--- config.mk ---
export PLATFORM = asap7
export DESIGN_NAME = bcd_updown_counter
export DESIGN_NICKNAME = d
export VERILOG_FILES = /design/src/rtl/bcd_updown_counter_pkg.sv /design/src/rtl/bcd_updown_counter_digit.sv /design/src/rtl/bcd_updown_counter.sv
export SDC_FILE = /design/constraint.sdc
export NUM_CORES = 1
export LEC_CHECK = 0
export BUFFER_PORTS_ARGS = -buffer_cell BUFx2_ASAP7_75t_R
export CAP_MARGIN = 20
export CORE_ASPECT_RATIO = 0.5
export CORE_MARGIN = 1.2
export CORE_UTILIZATION = 40
export CORNER = BC
export CTS_BUF_LIST = BUFx8_ASAP7_75t_R
export DETAILED_ROUTE_END_ITERATION = 6
export MAX_ROUTING_LAYER = M5
export PLACE_DENSITY_LB_ADDON = 0.05
export SLEW_MARGIN = 10
export SYNTH_ARGS = -nofsm -noshare
export SYNTH_HDL_FRONTEND = slang
export SYNTH_SLANG_ARGS = --single-unit
--- constraint.sdc ---
# times in ps, capacitances in fF
create_clock -name clk -period 210 [get_ports clk]
set_input_delay 31.5 -clock clk [delete_from_list [all_inputs] [get_ports clk]]
set_output_delay 31.5 -clock clk [all_outputs]
set_load 3 [all_outputs]
--- src/rtl/bcd_updown_counter_pkg.sv ---
// Shared constants and helpers for the multi-digit BCD up/down counter.
package bcd_updown_counter_pkg;

  localparam int unsigned DIGIT_W = 4;

  typedef logic [DIGIT_W-1:0] bcd_t;

  localparam bcd_t BCD_MAX = 4'd9;
  localparam bcd_t BCD_MIN = 4'd0;

  // Any nibble above 9 is forced to 9 so the register only ever holds BCD.
  function automatic bcd_t bcd_clamp(input bcd_t v);
    return (v > BCD_MAX) ? BCD_MAX : v;
  endfunction

endpackage

--- src/rtl/bcd_updown_counter_digit.sv ---
// One BCD digit of the cascaded counter: registered value plus carry/borrow out.
module bcd_digit
  import bcd_updown_counter_pkg::*;
(
  input  logic clk,
  input  logic rst,
  input  logic load,
  input  bcd_t load_nib,
  input  logic step_in,
  input  logic updown,
  input  logic hold,
  output bcd_t digit,
  output logic step_out
);

  bcd_t digit_q;
  bcd_t digit_d;

  // Next value when this digit is asked to step up or down.
  always_comb begin
    digit_d = digit_q;
    if (step_in && !hold) begin
      if (updown) begin
        digit_d = (digit_q == BCD_MAX) ? BCD_MIN : digit_q + 4'd1;
      end else begin
        digit_d = (digit_q == BCD_MIN) ? BCD_MAX : digit_q - 4'd1;
      end
    end
  end

  // Digit register: reset, then load, then step/hold.
  always_ff @(posedge clk) begin
    if (!rst) begin
      digit_q <= BCD_MIN;
    end else if (load) begin
      digit_q <= load_nib;
    end else begin
      digit_q <= digit_d;
    end
  end

  assign digit    = digit_q;
  assign step_out = step_in & (updown ? (digit_q == BCD_MAX) : (digit_q == BCD_MIN));

endmodule

--- src/rtl/bcd_updown_counter.sv ---
// Multi-digit up/down BCD counter with enable, clamped parallel load and a
// registered terminal-count pulse. Define BCD_SATURATE_EN to saturate at the
// limits instead of wrapping.
module bcd_updown_counter
  import bcd_updown_counter_pkg::*;
#(
  parameter int unsigned DIGITS = 4
) (
  input  logic                        clk,
  input  logic                        rst,
  input  logic                        en,
  input  logic                        updown,
  input  logic                        load,
  input  logic [DIGIT_W*DIGITS-1:0]   load_val,
  output logic [DIGIT_W*DIGITS-1:0]   c_out,
  output logic                        tc
);

  logic [DIGITS:0] step;
  logic            hold;
  logic            tc_q;
  logic            tc_d;

  assign step[0] = en;

  // Carry out of the last digit means every digit sits at the limit for the
  // current direction with en high: the terminal condition in both builds.
  assign tc_d = step[DIGITS];

`ifdef BCD_SATURATE_EN
  // Freezing every digit at the terminal condition turns wrap into saturate
  // without touching the carry chain that detects it.
  assign hold = step[DIGITS];
`else
  assign hold = 1'b0;
`endif

  for (genvar g = 0; g < DIGITS; g++) begin : g_digit
    bcd_digit u_digit (
      .clk      (clk),
      .rst      (rst),
      .load     (load),
      .load_nib (bcd_clamp(load_val[g*DIGIT_W +: DIGIT_W])),
      .step_in  (step[g]),
      .updown   (updown),
      .hold     (hold),
      .digit    (c_out[g*DIGIT_W +: DIGIT_W]),
      .step_out (step[g+1])
    );
  end

  // Terminal-count register, aligned with the wrapped/held count.
  always_ff @(posedge clk) begin
    if (!rst) begin
      tc_q <= 1'b0;
    end else if (load) begin
      tc_q <= 1'b0;
    end else begin
      tc_q <= tc_d;
    end
  end

  assign tc = tc_q;

endmodule

==> run_results.csv, run 1 <==
group,metric,value,unit
outcome,outcome,"completed",
sta,setup_ws,19.6,ps
logic_synthesis,syn_nets,245,
route,firstDrtPassIters,3,
floorplan,rows,20,
critical_path,slowest_delay,59,ps
route,wire_per_inst,1.90,um
clocking,clk_latency,34,ps
critical_path,critPathLaunchType,"flip-flop",
logic_synthesis,synth_cells,224,
route,via_count,2186,
logic_synthesis,netlist.area_leader.share,0.200,
grt,grt_max_degree,22,
clocking,cts.hold.buffers_added,0,
logic_synthesis,synth_seq_cells,17,
logic_synthesis,synth_warnings,1,
sta,period_share,0.907,
route,dr_wl_m4,43,um
route,drc,0,
floorplan,start_util,0.415,
clocking,h-tree-depth,1,
critical_path,worstPathMaxFanout,7,
pwr,leakage,18.8,nW
place,dp_hpwl,426,um
finish,syn_to_final_growth,15.3,%
logic_synthesis,syn_avg_cell_area,0.111,sq um
clocking,cts-resized-gates,0,
worst_hold_path,hold_path.startpoint,"load_val[15]",
grt,grt_pass1_vias,2009,
grt,grt_usage,0.0852,
finish,final_util,0.479,
sta,max_freq,5250,MHz
sta,hold_viol,0,
finish,antennaDiodeCount,0,
clocking,cts_root_buffer,"BUFx8",
pwr,ir_drop,6.83,mV
critical_path,worstPathRequired,237,ps
place,gp_congestion,0.560,
critical_path,end_kind,"flip-flop",
route,wl_m2,252,um
finish,multi_input_area,16.7,sq um
sta,worst_pin_slew,60.1,ps
floorplan,die_area,108,sq um
route,dr_wl_m3,238,um
logic_synthesis,async_flop_share,0,
critical_path,crit_chain,"INVx5, AND3x1, OAI21x1, OR3x2, NAND3x1, AND4x2",
route,via_per_inst,7.36,
logic_synthesis,synth_ff_type,"DFFHQNx1",
logic_synthesis,syn_area,24.8,sq um
floorplan,core_area,59.8,sq um
floorplan,dieWidth,13.5,um
finish,drive_gt1_frac,0.471,
route,antenna_left,0,
critical_path,arrival,218,ps
sta,rsz0062_at_grt,"no",
route,drt_iter0_drc,40,
logic_synthesis,ys_seq_area_frac,0.200,
place,place_ws,14.7,ps
clocking,clkTransAtPathRegs,12,ps
finish,nets,279,
pwr,power.density,15900,nW/um^2
logic_synthesis,synth.distinct_cells,34,
sta,final_max_slew_viol_count,0,
clocking,clockBufferDepth,2,
sta,min_period,190,ps
finish,fillers,339,
sta,fin_tns_setup,0,ps
grt,grt_first_pass_wirelength,917,um
floorplan,die_h,7.97,um
route,finalWirelength,564,um
place,port_buffers,37,
grt,gr-total-overflow,0,
sta,fin_skew,1.32,ps
job,maxCapViolCount,0,
clocking,clock_sinks,17,
sta,relSlewSlack,0.812,
finish,register_area,4.96,sq um
critical_path,cpMaxStageDelayCell,"DFFHQNx1",
clocking,cts_tree,"done",
sta,setup_violations,0,
logic_synthesis,synth_area_leaders,"DFFHQNx1 (20%), OA21x2 (7.8%), AO21x1 (7.8%)",
critical_path,setup.worst_path.class,"flip-flop to flip-flop",
logic_synthesis,synth_top_area_cell,"DFFHQNx1",
worst_hold_path,hold_path.class,"input port to flip-flop",
critical_path,r2r-start,"g_digit[0].u_digit.digit[0]",
clocking,cts_buffers,3,
floorplan,boundaryPins,38,
clocking,post-cts-setup-buffers,0,
critical_path,cp-startpoint,"g_digit[0].u_digit.digit[0]",
[final cells by class]
cell class / count / share of cell area
timing repair buffer: 49 / 0.131
tap: 40 / 0.0408
inverter: 26 / 0.0499
multi-input combinational: 161 / 0.585
clock buffer: 3 / 0.0183
clock inverter: 1 / 0.00204
sequential: 17 / 0.173
[cells in the mapped netlist (all sizes together) (4+ instances only)]
cell type,n
DFFHQN,17
OA211,13
OAI21,6
AND4,7
OR4,5
NAND2,9
AO32,5
AND2,10
OR3,17
XNOR2,9
BUF,20
AND3,18
OA21,19
INV,26
AO21,22
NOR2,6
AOI21,4
[routing by layer]
| metal | vias to the layer above | part of all wire | track usage |
|---|---|---|---|
| M1 | 862 | - | - |
| M2 | 1173 | 0.45 | 0.160 |
| M3 | 122 | 0.42 | 0.119 |
| M4 | 29 | 0.076 | 0.0200 |
| M5 | 0 | 0.051 | 0.0193 |
| M6 | 0 | 0 | - |
| M7 | - | 0 | - |
[critical path, delay by kind of cell (launching register included)]
| kind | cells | cell delay, ps |
|---|---|---|
| flops | 1 | 59 |
| buf+inv | 1 | 12 |
| simple gates | 4 | 96 |
| compound gates | 1 | 15 |
[stage by stage]
step	power, W	std cells	area [sq um]	hold slack (ps)
global route	0.000470	297	28.6	25.7
global placement	0.000344	293	28.0	56.7
detailed placement	0.000343	293	28.0	55.6
CTS	0.000457	297	28.6	24.8
finish	0.000455	297	28.6	25.0
floorplan	0.000311	224	24.8	36.3
[power by group]
| part | switching [W] | leakage (nW) | total, W | internal, W |
|---|---|---|---|---|
| registers | 0.0000182 | 2.74 | 0.000152 | 0.000134 |
| clock network | 0.0000483 | 0.489 | 0.000115 | 0.0000664 |
| logic | 0.0000875 | 15.6 | 0.000188 | 0.000100 |
| total | 0.000154 | 18.8 | 0.000455 | 0.000301 |
[layout by cell type, fill, tap and decap left out, types with 4 or more instances in the layout]
| cell | instances |
|---|---|
| OA21x2 | 19 |
| OA211x2 | 13 |
| BUFx2 | 37 |
| NOR2x1 | 6 |
| AND2x2 | 10 |
| AO21x1 | 22 |
| AO32x1 | 5 |
| OR3x1 | 16 |
| XNOR2x2 | 9 |
| NAND2x1 | 9 |
| AND3x1 | 18 |
| DFFHQNx1 | 17 |
| OR4x1 | 5 |
| INVx2 | 7 |
| OAI21x1 | 6 |
| BUFx3 | 12 |
| AND4x1 | 4 |
| INVx1 | 17 |
| AOI21x1 | 4 |
[state kept, by name, indices dropped and copies added (netlist names)]
signal and count:
tc 1, g_digit.u_digit.digit 16
[final timing paths]
kind,cells past startpoint,end,slack (ps)
hold reg to reg,2,g_digit[2].u_digit.digit[3],56
hold / removal,4,g_digit[3].u_digit.digit[3],25
setup / recovery,6,g_digit[3].u_digit.digit[0],20
setup reg to reg,6,g_digit[3].u_digit.digit[0],20
[logic make-up (layout without fill, tap and decap cells)]
family	after synthesis	count (layout)	share of synthesized area
AOI/OAI and AO/OA	76	76	0.331
xor gates and xnor gates	10	10	0.0646
buffers and inverters	46	79	0.126
DFF	17	17	0.200
and+or+nand+nor	75	75	0.278
Note: power is estimated with default switching activity, not from simulation.
==> inputs of run 2 (changes only) <==
--- a/config.mk
+++ b/config.mk
@@ -15,6 +15,7 @@
 export DETAILED_ROUTE_END_ITERATION = 6
 export MAX_ROUTING_LAYER = M5
 export PLACE_DENSITY_LB_ADDON = 0.05
+export RECOVER_POWER = 50
 export SLEW_MARGIN = 10
 export SYNTH_ARGS = -nofsm -noshare
 export SYNTH_HDL_FRONTEND = slang
==> run 2 against run 1 <==
  * Routed wire length unchanged
  * Total power down 0.35%
  * Clock skew about the same
  * Register-to-register slack worse by 4 ps
  * Worst setup slack worse by 3.6 ps
  * First-iteration DRC count unchanged
  * Final cell count unchanged
  * Worst hold slack unchanged
  * Global-route usage unchanged
  * Core utilization down 0.17 points
  * Via count down 0.18%
  * Critical path type unchanged
==> run_results.csv, run 2 (synthesis results as in run 1) <==
group,metric,value,unit
clocking,cts_tree,"done",
floorplan,die_area,108,sq um
sta,fin_tns_setup,0,ps
sta,max_freq,5160,MHz
pwr,power.density,15900,nW/um^2
grt,gr-total-overflow,0,
critical_path,rr_worst_depth,6,
floorplan,core_area,59.8,sq um
floorplan,dieWidth,13.5,um
finish,layout.cells.non_filler,297,
finish,fillers,342,
sta,relSlewSlack,0.813,
place,gp_congestion,0.560,
sta,hold_viol,0,
critical_path,r2r_setup_slack,16,ps
grt,grt_pass1_vias,2009,
clocking,clock_sinks,17,
clocking,clk_latency,34,ps
sta,fin_skew,1.33,ps
critical_path,arrival,221,ps
worst_hold_path,min_to,"g_digit[3].u_digit.digit[3]",
sta,worst_pin_slew,59.9,ps
floorplan,rows,20,
route,firstDrtPassIters,3,
clocking,cts_buffers,3,
sta,setup_violations,0,
finish,mostFrequentLayoutCell,"BUFx2",
route,drt_iter0_drc,40,
finish,antennaDiodeCount,0,
finish,syn_to_final_growth,14.9,%
floorplan,boundaryPins,38,
clocking,cts-resized-gates,0,
critical_path,setup.worst_path.class,"flip-flop to flip-flop",
clocking,cts.hold.buffers_added,0,
pwr,leakage,18.6,nW
sta,min_period,194,ps
critical_path,end_kind,"flip-flop",
sta,final_max_slew_viol_count,0,
route,finalWirelength,564,um
pwr,ir_drop,6.83,mV
route,wl_m2,252,um
critical_path,reg2reg_to,"g_digit[3].u_digit.digit[0]",
floorplan,start_util,0.415,
route,dr_wl_m3,238,um
place,dpl.cell_count,293,
clocking,cts_root_buffer,"BUFx8",
finish,most-common-layout-cells,"BUFx2 (40), AO21x1 (22), INVx1 (21), OA21x2 (19), AND3x1 (18)",
clocking,clkTransAtPathRegs,12,ps
place,placed_area,28.0,sq um
place,dp_hpwl,426,um
finish,drive_gt1_frac,0.455,
sta,whs,25.0,ps
finish,nets,279,
route,via_per_inst,7.35,
place,port_buffers,37,
route,antenna_left,0,
route,drc,0,
grt,grt_usage,0.0852,
worst_hold_path,hold_path.startpoint,"load_val[15]",
route,wire_per_inst,1.90,um
grt,grt_max_degree,22,
worst_hold_path,hold_path.class,"input port to flip-flop",
outcome,outcome,"completed",
critical_path,critPathLaunchType,"flip-flop",
clocking,clockBufferDepth,2,
clocking,h-tree-depth,1,
sta,period_share,0.924,
floorplan,die_h,7.97,um
sta,rsz0062_at_grt,"no",
critical_path,worstPathMaxFanout,6,
clocking,post-cts-setup-buffers,0,
finish,fin_area,28.5,sq um
critical_path,worstPathRequired,237,ps
finish,largest_reg_flops,16,
grt,grt_first_pass_wirelength,917,um
worst_hold_path,min_path_cells,4,
finish,register_area,4.96,sq um
route,dr_wl_m4,44,um
finish,multi_input_area,16.7,sq um
critical_path,r2r-start,"g_digit[1].u_digit.digit[3]",
route,via_count,2182,
job,maxCapViolCount,0,
-- run 2: area by class of cell --
type,count,share of cell area
inverter,26,0.0481
multi-input combinational,161,0.587
timing repair buffer,49,0.130
clock buffer,3,0.0184
clock inverter,1,0.00205
tap,40,0.0409
sequential,17,0.174
-- run 2: worst max path at each step --
| stage | to | startpoint | depth (start not counted) |
|---|---|---|---|
| after floorplan | g_digit[3].u_digit.digit[0] | g_digit[2].u_digit.digit[3] | 6 |
| after global placement | g_digit[3].u_digit.digit[0] | g_digit[1].u_digit.digit[0] | 6 |
| after detailed placement | g_digit[3].u_digit.digit[0] | g_digit[0].u_digit.digit[0] | 6 |
| after CTS | g_digit[3].u_digit.digit[0] | g_digit[0].u_digit.digit[0] | 6 |
| after global routing | g_digit[3].u_digit.digit[0] | g_digit[1].u_digit.digit[3] | 6 |
| final | g_digit[3].u_digit.digit[0] | g_digit[1].u_digit.digit[3] | 6 |
-- run 2: worst max-delay path, cell delays in order, from the launching register on --
cell and delay (ps):
DFFHQNx1 47, INVx1 24, AND3x1 28, OAI21x1 14
OR3x2 32, NAND3x1 15, AND4x2 26
-- run 2: report_power, final --
group	switching [W]	internal, W
logic	0.0000874	0.0000993
registers	0.0000176	0.000134
clock network	0.0000482	0.0000664
total	0.000153	0.000300
-- run 2: layer usage --
metal | share of wire | track usage
M2 | 0.45 | 0.160
M3 | 0.42 | 0.119
M4 | 0.078 | 0.0200
M5 | 0.051 | 0.0193
M6 | 0 | -
M7 | 0 | -
-- run 2: through the flow --
| stage | setup slack (ps) | utilization | total power (W) |
|---|---|---|---|
| 2_1_floorplan | 18.7 | - | 0.000311 |
| 3_5_place_dp | 14.7 | 0.469 | 0.000343 |
| 4_1_cts | 19.2 | 0.479 | 0.000457 |
| 6_report | 16.1 | 0.477 | 0.000453 |
| 5_1_grt | 7.51 | 0.477 | 0.000469 |
| 3_3_place_gp | 16.5 | 0.469 | 0.000344 |
==> inputs of run 3 (changes only) <==
==> constraint.sdc (replaced) <==
# times in ps, capacitances in fF
create_clock -name clk -period 160 [get_ports clk]
set_input_delay 24 -clock clk [delete_from_list [all_inputs] [get_ports clk]]
set_output_delay 24 -clock clk [all_outputs]
set_load 3 [all_outputs]
==> run 3 against run 2 <==
  * Global-route usage is 0.73 points higher
  * Worst setup slack worse by 29 ps
  * Maximum frequency is 12% higher
  * Largest cell class unchanged
  * Critical path depth stayed put
  * The flow now finishes with violations (negative setup slack)
  * Highest routed layer unchanged
  * Register-to-register slack worse by 29 ps
==> run_results.csv, run 3 (synthesis results as in run 1) <==
group,metric,value,unit
outcome,outcome,"finished with violations",
outcome,violations,"negative setup slack",
critical_path,slowest_delay,53,ps
clocking,cts_root_buffer,"BUFx8",
sta,max_freq,5790,MHz
clocking,h-tree-depth,1,
route,drc,0,
pwr,power,0.000669,W
sta,relSlewSlack,0.844,
floorplan,boundaryPins,38,
critical_path,worst-path-buf-inv,1,
critical_path,arrival,198,ps
finish,most-common-layout-cells,"BUFx3 (50), BUFx2 (35), AO21x1 (22), OA21x2 (19)",
pwr,power.density,19500,nW/um^2
critical_path,cpMaxStageDelayCell,"DFFHQNx2",
sta,fin_skew,2.56,ps
grt,grt_max_degree,19,
finish,antennaDiodeCount,0,
critical_path,critPathLaunchType,"flip-flop",
clocking,cts_tree,"done",
sta,whs,17.9,ps
floorplan,die_area,108,sq um
floorplan,core_area,59.8,sq um
floorplan,die_h,7.97,um
finish,drive_gt1_frac,0.593,
pwr,leakage,24.9,nW
grt,grt_usage,0.0925,
clocking,clock_sinks,17,
finish,fillers,358,
route,drt_iter0_drc,24,
floorplan,start_util,0.415,
critical_path,crit_chain,"INVx5, AND3x4, OAI21x1, OR3x2, NOR2x1, AND5x1",
route,antenna_left,0,
critical_path,end_kind,"flip-flop",
clocking,clkTransAtPathRegs,13,ps
critical_path,worstPathMaxFanout,5,
route,via_per_inst,6.76,
finish,mostFrequentLayoutCell,"BUFx3",
sta,fin_tns_setup,-90.6,ps
place,port_buffers,37,
clocking,clk_latency,35,ps
floorplan,rows,20,
finish,syn_to_final_growth,38.0,%
critical_path,setup.worst_path.class,"flip-flop to flip-flop",
sta,final_max_slew_viol_count,0,
finish,nets,329,
clocking,clockBufferDepth,2,
grt,gr-total-overflow,0,
finish,largest_reg_flops,16,
critical_path,worstPathRequired,185,ps
finish,final_util,0.573,
worst_hold_path,hold_path.class,"input port to flip-flop",
pwr,ir_drop,13.1,mV
sta,min_period,173,ps
place,dp_hpwl,469,um
sta,setup_ws,-12.6,ps
grt,grt_pass1_vias,2201,
place,gp_congestion,0.559,
route,wire_per_inst,1.78,um
sta,worst_pin_slew,49.8,ps
sta,rsz0062_at_grt,"yes",
clocking,cts_buffers,3,
sta,setup_violations,13,
route,firstDrtPassIters,3,
sta,hold_viol,0,
critical_path,crit_family,"simple AND/OR/NAND/NOR gates",
route,via_count,2346,
grt,grt_first_pass_wirelength,983,um
sta,period_share,1.08,
route,finalWirelength,617,um
floorplan,dieWidth,13.5,um
job,maxCapViolCount,0,
## run 3: cell count changes in the layout (fill, tap and decap cells not counted)
cell	change
BUFx2	-5
AND3x1	-2
AND3x4	+2
INVx3	+1
BUFx3	+41
BUFx4f	+1
INVx2	+6
NOR2x2	+1
NOR2x1	-1
INVx4	+1
DFFHQNx1	-4
INVx1	-8
DFFHQNx2	+4
BUFx6f	+13
## run 3: worst paths after layout
kind / endpoint / depth (start not counted) / slack (ps) / from
min reg2reg: g_digit[1].u_digit.digit[2] / 3 / 66 / g_digit[1].u_digit.digit[2]
max reg2reg: tc / 6 / -13 / g_digit[0].u_digit.digit[0]
max: tc / 6 / -13 / g_digit[0].u_digit.digit[0]
min: g_digit[3].u_digit.digit[3] / 4 / 18 / load_val[15]
## run 3: worst min-delay path: stages
cell and delay, ps:
BUFx2 12, NOR2x1 9, INVx1 7, AND4x2 13
## run 3: repair_timing
item                                    4_1_cts  5_1_grt
gates resized for setup                      13        4
setup buffers                                10        4
endpoints found under the hold margin         0        0
hold buffers                                  0        0
pin swaps                                    18       15
endpoints found under the setup margin       19       20
## run 3: cell type report
class | count | area [sq um] | share of cell area
Clock buffer | 3 | 0.525 | 0.0153
Clock inverter | 1 | 0.0875 | 0.00255
Inverter | 26 | 1.50 | 0.0438
Multi-Input combinational cell | 161 | 17.0 | 0.497
Sequential cell | 17 | 5.02 | 0.146
Tap cell | 40 | 1.17 | 0.0341
Timing Repair Buffer | 99 | 8.94 | 0.261
## run 3: through the flow
stage	worst slack, ps	instances	area (sq um)
floorplan	-20.5	224	25.1
global placement	-17.9	331	32.0
detailed placement	-20.0	331	32.0
CTS	-14.2	343	33.7
global route	-17.5	347	34.2
finish	-12.6	347	34.2
## run 3: power by group
group	switching [W]	total, W	internal [W]
Clock	0.0000640	0.000153	0.0000888
Sequential	0.0000171	0.000194	0.000177
Combinational	0.000138	0.000322	0.000184
Total	0.000219	0.000669	0.000450
## run 3: routing by layer
| metal | up-vias | wire length [um] | GRT usage |
|---|---|---|---|
| M2 | 1244 | 285 | 0.179 |
| M7 | - | 0 | - |
| M4 | 28 | 45 | 0.0229 |
| M5 | 0 | 25 | 0.0177 |
| M1 | 962 | - | - |
| M3 | 112 | 261 | 0.126 |
| M6 | 0 | 0 | - |
